==> src/rtl/imem_responder_pkg.sv <==
// -----------------------------------------------------------------------------
// imem_responder_pkg
// Shared definitions for the IF<->IMEM responder:
//   - address/data widths and the word stride used for sequential prefetch
//   - fetch-side request/response structs (type_if2imem_s / type_imem2if_s)
//   - responder FSM state encoding
//   - address helpers (word alignment, top-word detection)
// The optional sequential prefetcher is enabled with `define IMEM_PREFETCH_EN.
// -----------------------------------------------------------------------------
package imem_responder_pkg;

  localparam int ADDR_W = 32;
  localparam int DATA_W = 32;

  localparam logic [ADDR_W-1:0] IMEM_WORD_STRIDE = 32'd4;

  // Fetch stage -> IMEM request
  typedef struct packed {
    logic [ADDR_W-1:0] addr;
    logic              req;
  } type_if2imem_s;

  // IMEM -> fetch stage response
  typedef struct packed {
    logic [DATA_W-1:0] r_data;
    logic              ack;
  } type_imem2if_s;

  typedef enum logic [1:0] {
    IMEM_IDLE    = 2'd0,
    IMEM_DEMAND  = 2'd1,
    IMEM_PF_WAIT = 2'd2,
    IMEM_DRAIN   = 2'd3
  } type_imem_resp_state_e;

  // Clear the byte offset; misaligned fetches are served as the containing word.
  function automatic logic [ADDR_W-1:0] imem_align(input logic [ADDR_W-1:0] addr);
    return addr & {{(ADDR_W-2){1'b1}}, 2'b00};
  endfunction

  // True for the last word of the address space (no successor to prefetch).
  function automatic logic imem_is_top_word(input logic [ADDR_W-1:0] addr);
    return &addr[ADDR_W-1:2];
  endfunction

endpackage

==> src/rtl/imem_responder_if.sv <==
// -----------------------------------------------------------------------------
// imem_responder_if
// Groups the fetch-side handshake and the backing-bus signals of the responder.
//   if2mem_s    : fetch request (addr, req)
//   mem2if_s    : fetch response (r_data, ack)
//   imem_flush_s: buffer invalidate (fence.i / redirect)
//   bus_req_s   : backing bus request, held until bus_ack_s
//   bus_addr_s  : word-aligned bus address
//   bus_ack_s   : one-cycle bus response strobe
//   bus_rdata_s : bus read data, qualified by bus_ack_s
// Modports: slave = the responder, master = fetch stage + bus environment.
// -----------------------------------------------------------------------------
interface imem_responder_if;
  import imem_responder_pkg::*;

  type_if2imem_s     if2mem_s;
  type_imem2if_s     mem2if_s;
  logic              imem_flush_s;
  logic              bus_req_s;
  logic [ADDR_W-1:0] bus_addr_s;
  logic              bus_ack_s;
  logic [DATA_W-1:0] bus_rdata_s;

  modport slave (
    input  if2mem_s, imem_flush_s, bus_ack_s, bus_rdata_s,
    output mem2if_s, bus_req_s, bus_addr_s
  );

  modport master (
    output if2mem_s, imem_flush_s, bus_ack_s, bus_rdata_s,
    input  mem2if_s, bus_req_s, bus_addr_s
  );

endinterface

==> src/rtl/imem_resp_buf.sv <==
// -----------------------------------------------------------------------------
// imem_resp_buf
// One-entry tagged response buffer with hit comparator.
// Ports:
//   clk, rst       : clock, synchronous active-high reset
//   lookup_req_s   : fetch request qualifier for the hit
//   lookup_addr_s  : word-aligned fetch address
//   inval_s        : invalidate (highest priority after reset)
//   fill_s         : load tag/data and mark valid
//   fill_tag_s     : tag of the filled word (in-flight bus address)
//   fill_data_s    : filled word
//   consume_s      : entry was acked this cycle, drop it
//   hit_s          : request matches a valid entry (combinational)
//   data_s         : stored word (registered)
// A fill beats a same-cycle consume so a new word is not lost when the old
// entry is acked in the cycle its successor arrives.
// -----------------------------------------------------------------------------
module imem_resp_buf
  import imem_responder_pkg::*;
(
  input  logic              clk,
  input  logic              rst,
  input  logic              lookup_req_s,
  input  logic [ADDR_W-1:0] lookup_addr_s,
  input  logic              inval_s,
  input  logic              fill_s,
  input  logic [ADDR_W-1:0] fill_tag_s,
  input  logic [DATA_W-1:0] fill_data_s,
  input  logic              consume_s,
  output logic              hit_s,
  output logic [DATA_W-1:0] data_s
);

  logic              valid_r;
  logic [ADDR_W-1:0] tag_r;
  logic [DATA_W-1:0] data_r;

  // Entry state update: reset > invalidate > fill > consume.
  always_ff @(posedge clk) begin
    if (rst) begin
      valid_r <= 1'b0;
      tag_r   <= {ADDR_W{1'b0}};
      data_r  <= {DATA_W{1'b0}};
    end else if (inval_s) begin
      valid_r <= 1'b0;
    end else if (fill_s) begin
      valid_r <= 1'b1;
      tag_r   <= fill_tag_s;
      data_r  <= fill_data_s;
    end else if (consume_s) begin
      valid_r <= 1'b0;
    end
  end

  // Hit comparator and data output.
  always_comb begin
    hit_s  = lookup_req_s & valid_r & (tag_r == lookup_addr_s);
    data_s = data_r;
  end

endmodule

==> src/rtl/imem_responder.sv <==
// -----------------------------------------------------------------------------
// imem_responder
// Responder end of the IF<->IMEM interface. Fetch requests hit a one-entry
// tagged buffer; misses are serviced over a single-outstanding req/ack bus.
// Ports:
//   clk   : clock, all state on posedge
//   rst   : synchronous reset, active-high
//   imem  : imem_responder_if.slave (fetch req/resp, flush, backing bus)
// Build option: `define IMEM_PREFETCH_EN adds a sequential prefetcher that
// launches A+4 after each ack of A (PF_WAIT state). Without it PF_WAIT is
// never entered and the FSM waits in IDLE for the next miss.
// Fetch ack is a combinational hit on the buffer; r_data comes straight from
// the buffer register, so nothing on the bus side reaches the fetch outputs
// combinationally.
// -----------------------------------------------------------------------------
module imem_responder
  import imem_responder_pkg::*;
(
  input  logic            clk,
  input  logic            rst,
  imem_responder_if.slave imem
);

  type_imem_resp_state_e state_r;
  logic                  bus_req_r;
  logic [ADDR_W-1:0]     bus_addr_r;
  logic                  discard_r;   // flush hit the in-flight transfer

  logic [ADDR_W-1:0]     a_al_s;
  logic                  hit_s;
  logic                  ack_s;
  logic                  fill_s;
  logic                  addr_moved_s;
  logic [DATA_W-1:0]     buf_data_s;

  // Fetch-side decode: aligned address, ack, and bus fill qualification.
  always_comb begin
    a_al_s       = imem_align(imem.if2mem_s.addr);
    ack_s        = hit_s & ~imem.imem_flush_s;
    addr_moved_s = imem.if2mem_s.req & (a_al_s != bus_addr_r);
    if (state_r != IMEM_IDLE) begin
      // A bus_ack in IDLE is a leftover from before reset and is dropped.
      fill_s = imem.bus_ack_s & ~discard_r;
    end else begin
      fill_s = 1'b0;
    end
  end

  imem_resp_buf u_buf (
    .clk           (clk),
    .rst           (rst),
    .lookup_req_s  (imem.if2mem_s.req),
    .lookup_addr_s (a_al_s),
    .inval_s       (imem.imem_flush_s),
    .fill_s        (fill_s),
    .fill_tag_s    (bus_addr_r),
    .fill_data_s   (imem.bus_rdata_s),
    .consume_s     (ack_s),
    .hit_s         (hit_s),
    .data_s        (buf_data_s)
  );

  // Responder FSM and backing-bus driver.
  always_ff @(posedge clk) begin
    if (rst) begin
      state_r    <= IMEM_IDLE;
      bus_req_r  <= 1'b0;
      bus_addr_r <= {ADDR_W{1'b0}};
      discard_r  <= 1'b0;
    end else begin
      case (state_r)
        IMEM_IDLE: begin
          if (imem.imem_flush_s) begin
            state_r <= IMEM_IDLE;
          end else if (ack_s) begin
`ifdef IMEM_PREFETCH_EN
            if (!imem_is_top_word(a_al_s)) begin
              bus_req_r  <= 1'b1;
              bus_addr_r <= a_al_s + IMEM_WORD_STRIDE;
              state_r    <= IMEM_PF_WAIT;
            end
`endif
          end else if (imem.if2mem_s.req) begin
            // Not flushed and no hit: this is a demand miss.
            bus_req_r  <= 1'b1;
            bus_addr_r <= a_al_s;
            state_r    <= IMEM_DEMAND;
          end
        end

`ifdef IMEM_PREFETCH_EN
        IMEM_DEMAND, IMEM_PF_WAIT: begin
`else
        IMEM_DEMAND: begin
`endif
          if (imem.bus_ack_s) begin
            // Same-cycle flush is handled by the buffer's invalidate priority.
            bus_req_r <= 1'b0;
            discard_r <= 1'b0;
            state_r   <= IMEM_IDLE;
          end else if (imem.imem_flush_s) begin
            discard_r <= 1'b1;
            state_r   <= IMEM_DRAIN;
          end else if (addr_moved_s) begin
            // Transfer is never aborted; let it land under its own tag.
            state_r <= IMEM_DRAIN;
          end
        end

        IMEM_DRAIN: begin
          if (imem.bus_ack_s) begin
            bus_req_r <= 1'b0;
            discard_r <= 1'b0;
            state_r   <= IMEM_IDLE;
          end else if (imem.imem_flush_s) begin
            discard_r <= 1'b1;
          end
        end

        default: begin
          bus_req_r <= 1'b0;
          discard_r <= 1'b0;
          state_r   <= IMEM_IDLE;
        end
      endcase
    end
  end

  // Drive interface outputs.
  always_comb begin
    imem.mem2if_s.ack    = ack_s;
    imem.mem2if_s.r_data = buf_data_s;
    imem.bus_req_s       = bus_req_r;
    imem.bus_addr_s      = bus_addr_r;
  end

endmodule

==> src/flat_wrapper.sv <==
// flat-port wrapper written by rule: the top's interface ports become plain ports
module imem_responder_flat import imem_responder_pkg::*;
  (clk, rst, imem_if2mem_s, imem_imem_flush_s, imem_bus_ack_s, imem_bus_rdata_s, imem_mem2if_s, imem_bus_req_s, imem_bus_addr_s);
  imem_responder_if imem_i ();
  input  logic clk;
  input  logic rst;
  input wire logic [$bits(imem_i.if2mem_s)-1:0] imem_if2mem_s;
  input wire logic [$bits(imem_i.imem_flush_s)-1:0] imem_imem_flush_s;
  input wire logic [$bits(imem_i.bus_ack_s)-1:0] imem_bus_ack_s;
  input wire logic [$bits(imem_i.bus_rdata_s)-1:0] imem_bus_rdata_s;
  output wire logic [$bits(imem_i.mem2if_s)-1:0] imem_mem2if_s;
  output wire logic [$bits(imem_i.bus_req_s)-1:0] imem_bus_req_s;
  output wire logic [$bits(imem_i.bus_addr_s)-1:0] imem_bus_addr_s;
  assign imem_i.if2mem_s = imem_if2mem_s;
  assign imem_i.imem_flush_s = imem_imem_flush_s;
  assign imem_i.bus_ack_s = imem_bus_ack_s;
  assign imem_i.bus_rdata_s = imem_bus_rdata_s;
  assign imem_mem2if_s = imem_i.mem2if_s;
  assign imem_bus_req_s = imem_i.bus_req_s;
  assign imem_bus_addr_s = imem_i.bus_addr_s;
  imem_responder u_core (.clk(clk), .rst(rst), .imem(imem_i));
endmodule
==> config.mk <==
export PLATFORM = asap7
export DESIGN_NAME = imem_responder_flat
export DESIGN_NICKNAME = d
export VERILOG_FILES = /design/src/rtl/imem_responder_pkg.sv /design/src/rtl/imem_responder_if.sv /design/src/rtl/imem_resp_buf.sv /design/src/rtl/imem_responder.sv /design/src/flat_wrapper.sv
export SDC_FILE = /design/constraint.sdc
export NUM_CORES = 1
export LEC_CHECK = 0
export ABC_AREA = 1
export BUFFER_PORTS_ARGS = -buffer_cell BUFx2_ASAP7_75t_R
export CAP_MARGIN = 20
export CORE_MARGIN = 1
export CORE_UTILIZATION = 51
export CORNER = TC
export CTS_CLUSTER_DIAMETER = 15
export DETAILED_ROUTE_END_ITERATION = 6
export PLACE_DENSITY_LB_ADDON = 0.2
export SLEW_MARGIN = 20
export SYNTH_ARGS = -nofsm -noshare
export SYNTH_HDL_FRONTEND = slang
export SYNTH_SLANG_ARGS = --single-unit
export TNS_END_PERCENT = 50
==> constraint.sdc <==
# times in ps, capacitances in fF
create_clock -name clk -period 310 [get_ports clk]
set_clock_uncertainty 15 [all_clocks]
set_input_delay 46.5 -clock clk [delete_from_list [all_inputs] [get_ports clk]]
set_output_delay 46.5 -clock clk [all_outputs]
set_load 2 [all_outputs]
Yosys cells after proc, flatten, opt, wreduce, memory -nomap -nowiden:

Index checks and enable logic that the tools add are counted.
Widths: inputs -> output; s select.

* flip-flop bits (word level): 97
* output and inout bits: 66
* logic and storage cells: 58

* equality and inequality tests: 13
* multiplexer cells: 19
* bitwise operators: 9
* reduce and logical (&&, ||, !) cells: 10

Operators with widths (number)
* $eq 30x30->1: 1
* $ne 30x30->1: 1
* $mux 2: 7
* $reduce_and 4->1: 3
* $mux 1: 9
* $ne 2x2->1 const B: 4
* $ne 3x3->1 const B: 2
* $pmux 2 s3: 1
* $and 1x1->1: 5
* $ne 4x3->1 const B: 1
* $not 1->1: 4
* $pmux 1 s2: 2
* $reduce_and 2->1: 2
* $reduce_bool 2->1: 2
* $reduce_or 2->1: 2
* $ne 3x1->1 const B: 1
* $eq 2x1->1 const B: 1
* $eq 2x2->1 const B: 1
* $logic_not 2->1: 1
* $ne 2x1->1 const B: 1

Logic depth before layout (Yosys ltp):

Gate-level depths: netlist of run 1.

* depth after elaboration: 6
* gate-level depth with buffers: 12

Cells and area by module:

From an unflattened synthesis of run 1, not the netlist that was laid out.

* cell total of the unflattened synthesis: 570
* area, all modules: 75.437 µm²

Modules (own cells, without submodules)
* imem_resp_buf: times used 1, cells each 339, area each 45.942 µm², sequential area each 18.954 µm²
* imem_responder: times used 1, cells each 231, area each 29.495 µm², sequential area each 9.914 µm²

Least setup slack after synthesis of run 1:

OpenSTA, ideal clock, no wires.

* kind: register -> register
* start: reg u_core.u_buf.tag_r[30]
* end: reg u_core.bus_addr_r[18], in the netlist u_core.imem.bus_addr_s[18]
* data arrival time: 269.4 ps
* data required time: 274.5 ps
* path slack: 5.1 ps
* cell stages (with the launch flop): 12
* path buffers: 1
* cell sequence: DFFHQNx1 -> INVx1 -> NAND2x1 -> AND4x1 -> AND2x4 -> NAND2x2 -> NOR2x2 -> AOI21x1 -> INVx2 -> BUFx6f -> NOR2x1 -> NOR2x2

* longest elaborated chain between the ends: 5

RTL lines
* from (decl): line imem_resp_buf.sv:35 `logic [ADDR_W-1:0] tag_r;`
* from (signal assigned): line imem_resp_buf.sv:42 `tag_r <= {ADDR_W{1'b0}};`
* from (signal assigned): line imem_resp_buf.sv:48 `tag_r <= fill_tag_s;`
* $eq 30x30->1: line imem_resp_buf.sv:57 `hit_s = lookup_req_s & valid_r & (tag_r == lookup_addr_s);`
* $and 1x1->1: line imem_resp_buf.sv:57
* $and 1x1->1: line imem_responder.sv:39 `ack_s = hit_s & ~imem.imem_flush_s;`
* $not 1->1 (no line)
* $reduce_and 4->1 (no line)
* to (signal assigned): line imem_responder.sv:68 `bus_addr_r <= {ADDR_W{1'b0}};`
* to (signal assigned): line imem_responder.sv:86 `bus_addr_r <= a_al_s;`
* to (decl): line imem_responder.sv:26 `logic [ADDR_W-1:0] bus_addr_r;`

No other way between the ends.
A chain may end at the register's enable or synchronous reset.

Final worst setup path of run 1:

* start: reg u_core.u_buf.tag_r[4]
* end: out imem_mem2if_s[0]

* longest elaborated chain between the ends: 3

RTL lines
* $eq 30x30->1: line imem_resp_buf.sv:57
* $and 1x1->1: line imem_resp_buf.sv:57
* $and 1x1->1: line imem_responder.sv:39
* to (decl): line flat_wrapper.sv:11 `output wire logic [$bits(imem_i.mem2if_s)-1:0] imem_mem2if_s;`

No other way between the ends.

==> results_dict.tcl, run 1 <==
set metrics [dict create \
    status "complete, but fails checks" \
    failed_checks "setup timing" \
    core_um2 175.7 \
    r2r-end "u_core.imem.bus_addr_s[27]$_SDFFE_PP0P_" \
    hold_class "primary input to register" \
    grt_pass1_vias 6998 \
    slew_viol_final 0 \
    drt_iter0_drc 106 \
    fin_nets 1089 \
    worst-r2r-cell-count 11 \
    crit_arrival_ps 321 \
    fp.dieH_um 15.32 \
    num-fill-cells 929 \
    gr-total-overflow 0 \
    vias 7144 \
    place_ws_ps -7.368 \
    wl_per_cell_um 1.874 \
    setup_ws_ps -72.87 \
    dp_hpwl_um 1599 \
    dp.cells 1048 \
    clk_pin_slew_worst_paths_ps 32 \
    drive_gt1_frac 0.4907 \
    avgSynthCellArea_um2 0.1216 \
    first_pass_iters 4 \
    setup_viol 34 \
    hold_end "u_core.imem.bus_addr_s[7]$_SDFFE_PP0P_" \
    hold_depth 4 \
    grt_pass1_wl_um 3264 \
    ys_ff_latch 97 \
    syn_to_final_growth_pct 31.46 \
    cts_buffers 9 \
    post-route-period-util 1.235 \
    r2r-start "u_core.u_buf.tag_r[2]$_SDFFE_PP0P_" \
    yosysSeqAreaShare 0.3127 \
    start_util 0.5148 \
    synth_area_um2 90.47 \
    clk_path_buf_depth 2 \
    worst_pin_slew_ps 76.23 \
    fin_cells 1123 \
    worstSetupPathType "register to output pin" \
    ir_drop_mv 2.815 \
    ys_warn_count 1 \
    routabilityCongestion 0.6059 \
    insertion_delay_ps 68 \
    insertedDiodeCount 0 \
    drt.antenna.violating_nets 0 \
    fin_crit_ps 382.9 \
    critPathLaunchType "register" \
    cts_root_buf "BUFx4" \
    rrSetupSlack_ps -35 \
    cp_max_fo 3 \
    hp-start "imem_if2mem_s[8]" \
    wl_um 2104 \
    cp.required_ps 249 \
    htreeDepth 3 \
    final_common_cell "BUFx2" \
    timing.fmax_mhz 2612 \
    cts_tree "done" \
    fp-row-count 49 \
    synth_cell_types 31 \
    p_leak_nw 112.0 \
    synthCells 744 \
    io_buffers 130 \
    cap_violations 0 \
    io_pins 135 \
    grt_max_degree 42 \
    most-common-layout-cells "BUFx2 (169), NAND2x1 (128), BUFx3 (111)" \
    slew_headroom 0.7618 \
    viasPerCell 6.362 \
    finalHoldViolCount 0 \
    drcViolationCount 0 \
    rsz0062_at_grt "yes" \
    cellPowerDensity_nw_per_um2 7975 \
    grtUsageTotal 0.1097 \
    dieArea_um2 234.6 \
    cp-end-kind "output pin" \
    clock_sinks 97 \
    die_width_um 15.32 \
]
metrics by stage:
stage,hold WS (ps),cell area [µm²],TNS [ps],power (W),utilization
after global routing,0.07270,118.9,-1128,0.0009750,0.6767
after global placement,50.67,109.9,-73.49,0.0007224,0.6254
final,3.715,118.9,-775.4,0.0009485,0.6767
after CTS,2.160,116.6,-298.1,0.0009388,0.6637
after floorplan,26.21,90.51,0,0.0006378,-
after detailed placement,51.45,109.9,-114.5,0.0007259,0.6254
state kept, by name (all words and copies together), names as in the netlist:
signal,count
u_core.discard_r,1
u_core.imem.bus_addr_s,30
u_core.imem.bus_req_s,1
u_core.state_r,2
u_core.u_buf.data_s,32
u_core.u_buf.tag_r,30
u_core.u_buf.valid_r,1
worst max-delay path: stages (launching register included):
cell and delay [ps]:
DFFHQNx1 71, NAND2x1 26, INVx1 17, NOR2x1 13, AND2x2 22, NAND2x1 10, NOR2x1 16, NAND3x1 15
INVx1 11, AND4x1 30, BUFx3 21
synth_stat cells, drive strengths merged:
cell	n	area, µm²
NOR2	138	13.41
NAND2	131	11.63
INV	101	4.476
DFFHQN	97	28.29
OA211	63	7.348
OAI21	37	4.316
BUF	33	3.237
AND2	27	2.420
XNOR2	26	4.170
XOR2	16	2.566
AND3	13	1.137
NAND3	11	1.764
NOR3	9	1.443
AO21	8	0.6998
AOI21	7	0.8165
OR2	6	0.5249
AND4	5	0.5103
OR3	5	0.4374
OA21	3	0.3062
OR4	3	0.3062
AOI22	2	0.2916
AOI211	1	0.1750
OA22	1	0.1458
TIELO	1	0.04374
per-layer routing:
metal / GRT usage / routed length (µm) / vias to the layer above
M7: 0 / 0 / -
M6: 0 / 0 / 0
M5: 0.03683 / 83 / 0
M4: 0.03867 / 197 / 90
M3: 0.2311 / 1086 / 372
M2: 0.2262 / 736 / 3789
M1: - / - / 2893
cells by family (layout without fill, tap and decap cells):
| kind of cell | after synthesis | in the layout | synth area share |
|---|---|---|---|
| simple gates | 348 | 348 | 0.3713 |
| buf+inv | 134 | 414 | 0.08525 |
| xor+xnor | 42 | 42 | 0.07446 |
| other cells | 1 | 2 | 0.0004835 |
| flops | 97 | 97 | 0.3127 |
| compound gates | 122 | 122 | 0.1558 |
where the power goes:
part | internal (W) | switching [W] | leakage [nW]
logic | 0.000158 | 0.000160 | 88.6
registers | 0.000403 | 0.0000182 | 21.6
clock network | 0.0000685 | 0.000141 | 1.90
worst max-delay path by stage:
stage / start / end / depth (start not counted)
floorplan: u_core.u_buf.tag_r[30]$_SDFFE_PP0P_ / u_core.imem.bus_addr_s[18]$_SDFFE_PP0P_ / 11
global placement: imem_if2mem_s[25] / u_core.imem.bus_addr_s[30]$_SDFFE_PP0P_ / 11
detailed placement: imem_if2mem_s[9] / u_core.imem.bus_addr_s[5]$_SDFFE_PP0P_ / 12
CTS: u_core.u_buf.tag_r[4]$_SDFFE_PP0P_ / imem_mem2if_s[0] / 10
global route: u_core.u_buf.tag_r[4]$_SDFFE_PP0P_ / imem_mem2if_s[0] / 10
finish: u_core.u_buf.tag_r[4]$_SDFFE_PP0P_ / imem_mem2if_s[0] / 10
what timing repair did:
| action | in CTS | in global routing |
|---|---|---|
| hold buffers | 38 | 1 |
| endpoints found under the setup margin | 27 | 35 |
| cloned | 3 | 1 |
| hold endpoints to repair | 37 | 1 |
| setup buffers | 9 | 10 |
| pin swaps | 9 | 14 |
| gates resized for setup | 23 | 24 |
final cells by class:
| class | count | area, µm² | area share |
|---|---|---|---|
| sequential | 97 | 28.29 | 0.2378 |
| clock buffer | 10 | 0.9914 | 0.008336 |
| inverter | 101 | 4.593 | 0.03862 |
| tap | 98 | 2.858 | 0.02403 |
| timing repair buffer | 297 | 25.37 | 0.2133 |
| clock inverter | 6 | 1.035 | 0.008704 |
| tie | 2 | 0.08748 | 0.0007356 |
| multi-input combinational | 512 | 55.71 | 0.4684 |
No activity file was read; power rests on OpenSTA's default activity.
==> inputs of run 2 (changes only) <==
Settings changed: CTS_CLUSTER_DIAMETER 15 to unset, SETUP_SLACK_MARGIN set to 2.0.
==> run 2 against run 1 <==
Effect of this change:
- the flow still finishes with violations (setup timing)
- critical path type unchanged
- largest power group unchanged
- combinational power down 2%
- register-to-register slack better by 17 ps
- sequential power about the same
- non-clock buffer count down 1
- critical endpoint unchanged
- die area unchanged
- sequential cell count unchanged
- via count down 1.6%
- hold slack worse by 0.052 ps
- critical path depth unchanged
- total power down 0.68%
- highest routed layer unchanged
- fmax up 0.62%
- first-iteration DRC count down 6.6%
==> results_dict.tcl, run 2 (synthesized netlist as in run 1, its figures left out) <==
set metrics [dict create \
    status "complete, but fails checks" \
    failed_checks "setup timing" \
    worst_pin_slew_ps 74.75 \
    cts_buffers 9 \
    critPathLaunchType "register" \
    cp-end-kind "output pin" \
    final.setup.tns_ps -479.4 \
    slew_headroom 0.7664 \
    vias 7033 \
    ir_drop_mv 2.809 \
    grtUsageTotal 0.1108 \
    timing.fmax_mhz 2628 \
    drt.antenna.violating_nets 0 \
    routabilityCongestion 0.6059 \
    most-common-layout-cells "BUFx2 (169), NAND2x1 (128), BUFx3 (111)" \
    place_ws_ps -7.368 \
    finalHoldViolCount 0 \
    die_width_um 15.32 \
    core_um2 175.7 \
    multi_input_area_um2 55.01 \
    worstSetupPathType "register to output pin" \
    dieArea_um2 234.6 \
    insertedDiodeCount 0 \
    wl_um 2087 \
    rsz0062_at_grt "yes" \
    wl_m4_um 196 \
    cts_root_buf "BUFx4" \
    gr-total-overflow 0 \
    io_pins 135 \
    fin_crit_ps 380.5 \
    clk_path_buf_depth 2 \
    path_cells "NOR2x2 > BUFx6f > NOR2x1 > AND3x1 > NAND2x1 > NOR2x1 > NAND3x1 > INVx1 > AND4x1 > BUFx3" \
    grt_pass1_wl_um 3290 \
    drt-m2-wl_um 750 \
    io_buffers 130 \
    slew_viol_final 0 \
    cts_tree "done" \
    fin_nets 1088 \
    cap_violations 0 \
    grt_max_degree 42 \
    p_leak_nw 110.0 \
    clk_pin_slew_worst_paths_ps 30 \
    cellPowerDensity_nw_per_um2 7997 \
    dp_hpwl_um 1599 \
    cpMaxStageDelayCell "DFFHQNx1" \
    drcViolationCount 0 \
    num-fill-cells 938 \
    syn_to_final_growth_pct 30.22 \
    post-route-period-util 1.227 \
    fp-row-count 49 \
    crit_top_cell "NOR2x1" \
    slowest_delay_ps 72 \
    setup_ws_ps -70.50 \
    crit_arrival_ps 319 \
    fp.dieH_um 15.32 \
    final_common_cell "BUFx2" \
    start_util 0.5148 \
    wl_per_cell_um 1.860 \
    wl_m3_um 1052 \
    cp.required_ps 249 \
    first_pass_iters 4 \
    largest_reg_flops 32 \
    viasPerCell 6.268 \
    seq_area_um2 28.29 \
    htreeDepth 3 \
    hold_class "primary input to register" \
    grt_pass1_vias 7038 \
    drive_gt1_frac 0.4834 \
    cp_max_fo 3 \
    clock_sinks 97 \
    drt_iter0_drc 99 \
    setup_viol 33 \
    insertion_delay_ps 69 \
    final_util 0.6703 \
]
run 2: what timing repair did:
item / CTS / global route
setup endpoints to repair: 29 / 40
resized for setup: 23 / 8
cloned: 4 / 1
pin swaps: 13 / 22
setup buffers: 9 / 7
hold endpoints to repair: 37 / 1
hold buffers: 38 / 1
run 2: cell type report:
cell class,count,share of cell area
Clock buffer,10,0.008416
Clock inverter,6,0.008787
Inverter,101,0.03837
Multi-Input combinational cell,512,0.4670
Sequential cell,97,0.2401
Tap cell,98,0.02426
Tie cell,2,0.0007426
Timing Repair Buffer,296,0.2124
run 2: worst paths after layout:
kind / end / cells past startpoint / startpoint / slack [ps]
max: imem_mem2if_s[0] / 10 / u_core.u_buf.tag_r[28]$_SDFFE_PP0P_ / -71
min: u_core.imem.bus_addr_s[22]$_SDFFE_PP0P_ / 4 / imem_if2mem_s[23] / 4
max reg2reg: u_core.imem.bus_addr_s[23]$_SDFFE_PP0P_ / 12 / u_core.u_buf.tag_r[28]$_SDFFE_PP0P_ / -18
min reg2reg: u_core.imem.bus_req_s$_SDFFE_PP0P_ / 3 / u_core.imem.bus_req_s$_SDFFE_PP0P_ / 52
run 2: per-stage QoR:
stage	hold WS (ps)	std cells	total power (W)	instance area, µm²
final	3.664	1122	0.0009421	117.8
after global placement	50.67	1048	0.0007224	109.9
after floorplan	26.21	745	0.0006378	90.51
after CTS	1.353	1115	0.0009410	117.0
after global routing	0.3981	1122	0.0009696	117.8
after detailed placement	51.45	1048	0.0007259	109.9
run 2: worst max-delay path, delay by kind of cell (launching register included):
kind	cells	cell delay, ps
and+or+nand+nor	7	126
DFF	1	72
buffers and inverters	3	52
run 2: power breakdown:
part | internal, W | total [W] | leakage [nW] | switching (W)
combinational | 0.000156 | 0.000313 | 86.6 | 0.000157
clock | 0.0000684 | 0.000208 | 1.90 | 0.000140
sequential | 0.000403 | 0.000421 | 21.6 | 0.0000182
total | 0.000627 | 0.000942 | 110 | 0.000315
run 2: layer usage:
metal	track usage	vias up	part of all wire
M1	-	2891	-
M2	0.2292	3689	0.36
M3	0.2330	363	0.50
M4	0.03901	90	0.094
M5	0.03683	0	0.042
M6	0	0	0
M7	0	-	0
==> inputs of run 3 (changes only) <==
Settings changed: CORE_ASPECT_RATIO set to 1.25, SKIP_CTS_REPAIR_TIMING set to 1.
==> run 3 against run 2 <==
Effect of this change:
- the run still ends with setup timing unresolved
- register-to-register slack got worse by 26 ps
- global-route usage decreased by 0.51 points
- clock-buffer cell count increased by 2
- setup slack improved by 2.4 ps
- fmax increased by 0.63%
- cell count increased by 1.5%
- clock power increased by 23%
- first-iteration DRC count increased by 21%
- total power increased by 5.6%
- sequential cell count unchanged
- sequential share of layout area decreased by 0.36 points
- die area increased by 0.14%
==> results_dict.tcl, run 3 (synthesized netlist as in run 1, its figures left out) <==
set metrics [dict create \
    post-route-period-util 1.220 \
    syn_to_final_growth_pct 32.18 \
    clock_sinks 97 \
    cp-end-kind "output pin" \
    totalPowerFinal_w 0.0009945 \
    crit_arrival_ps 317 \
    grt_pass1_vias 6812 \
    rsz0062_at_grt "yes" \
    most-common-layout-cells "BUFx2 (172), NAND2x1 (127), BUFx3 (109)" \
    failed_checks "setup timing" \
    cp_max_fo 2 \
    wl_m3_um 1113 \
    core_um2 173.2 \
    worst_pin_slew_ps 103.4 \
    timing.fmax_mhz 2645 \
    multi_input_area_um2 55.13 \
    clk_path_buf_depth 2 \
    htreeDepth 3 \
    cts_buffers 9 \
    setup_viol 32 \
    first_pass_iters 4 \
    viasPerCell 6.253 \
    grt_pass1_wl_um 3179 \
    status "complete, but fails checks" \
    p_leak_nw 112.4 \
    io_buffers 130 \
    hold_class "primary input to register" \
    worstSetupPathType "register to output pin" \
    cts_root_buf "BUFx4" \
    grt_busiest_layer "M3" \
    drcViolationCount 0 \
    grt_use_m4 0.04653 \
    critPathLaunchType "register" \
    drt-m2-wl_um 729 \
    routabilityCongestion 0.5863 \
    grt_util_m2 0.2059 \
    final_util 0.6904 \
    seq_area_um2 28.29 \
    fin_nets 1095 \
    cp.required_ps 249 \
    wl_m4_um 206 \
    drt_iter0_drc 120 \
    setup_ws_ps -68.11 \
    dieArea_um2 235.0 \
    wl_per_cell_um 1.868 \
    gr-total-overflow 0 \
    whs_ps 2.837 \
    die_width_um 13.91 \
    cap_violations 0 \
    finalHoldViolCount 0 \
    start_util 0.5223 \
    clk_pin_slew_worst_paths_ps 32 \
    crit_top_cell "NOR2x1" \
    use_m3 0.2290 \
    slew_viol_final 0 \
    post_dp_cell_area_um2 110.0 \
    vias 7122 \
    largest_reg_flops 32 \
    slowest_delay_ps 67 \
    wl_um 2128 \
    ir_drop_mv 3.006 \
    fp-row-count 54 \
    insertedDiodeCount 0 \
    final_common_cell "BUFx2" \
    io_pins 135 \
    insertion_delay_ps 69 \
    fp.dieH_um 16.89 \
    cts_tree "done" \
    cpMaxStageDelayCell "DFFHQNx1" \
    grtUsageTotal 0.1057 \
    fin_crit_ps 378.1 \
    dp_hpwl_um 1614 \
    slew_headroom 0.6769 \
    drive_gt1_frac 0.4879 \
    drt.antenna.violating_nets 0 \
    grt_max_degree 51 \
    cellPowerDensity_nw_per_um2 8316 \
    path_cells "NOR2x2 > BUFx6f > NOR2x1 > AND3x1 > NAND2x1 > NOR2x1 > NAND3x1 > INVx1 > AND4x1 > BUFx3" \
    final_area_um2 119.6 \
    num-fill-cells 879 \
]
run 3: report_power, final:
part           internal [W]  switching, W  leakage (nW)
clock network      0.000114      0.000141          2.82
logic              0.000160      0.000158          88.1
registers          0.000403     0.0000184          21.6
total              0.000676      0.000318           112
run 3: metrics by stage:
| step | setup slack [ps] | setup TNS, ps | cells |
|---|---|---|---|
| 2_1_floorplan | 5.085 | 0 | 745 |
| 3_3_place_gp | -5.617 | -50.59 | 1054 |
| 3_5_place_dp | -8.826 | -93.60 | 1054 |
| 4_1_cts | -77.28 | -216.1 | 1070 |
| 5_1_grt | -82.98 | -1299 | 1139 |
| 6_report | -68.11 | -1092 | 1139 |
run 3: metal layers:
metal | share of wire | up-vias
M3 | 0.52 | 352
M5 | 0.037 | 0
M6 | 0 | 0
M7 | 0 | -
M1 | - | 2905
M2 | 0.34 | 3792
M4 | 0.097 | 73
run 3: area by class of cell:
| class | count | area share |
|---|---|---|
| inverter | 101 | 0.03767 |
| clock buffer | 12 | 0.01402 |
| sequential | 97 | 0.2365 |
| multi-input combinational | 512 | 0.4610 |
| timing repair buffer | 303 | 0.2163 |
| tie | 2 | 0.0007315 |
| clock inverter | 4 | 0.007437 |
| tap | 108 | 0.02634 |
run 3: critical path: cells and delay by family (launching register included):
| kind | cells | cell delay (ps) |
|---|---|---|
| simple gates | 7 | 130 |
| flops | 1 | 67 |
| buf+inv | 3 | 51 |
run 3: path summary, 6_finish.rpt:
| check | start | to | slack (ps) | cells past startpoint |
|---|---|---|---|---|
| max | u_core.u_buf.tag_r[28]$_SDFFE_PP0P_ | imem_mem2if_s[0] | -68 | 10 |
| min reg2reg | u_core.u_buf.valid_r$_SDFFE_PP0P_ | u_core.u_buf.valid_r$_SDFFE_PP0P_ | 52 | 3 |
| max reg2reg | u_core.u_buf.tag_r[20]$_SDFFE_PP0P_ | u_core.imem.bus_addr_s[9]$_SDFFE_PP0P_ | -44 | 13 |
| min | imem_if2mem_s[30] | u_core.imem.bus_addr_s[29]$_SDFFE_PP0P_ | 3 | 4 |
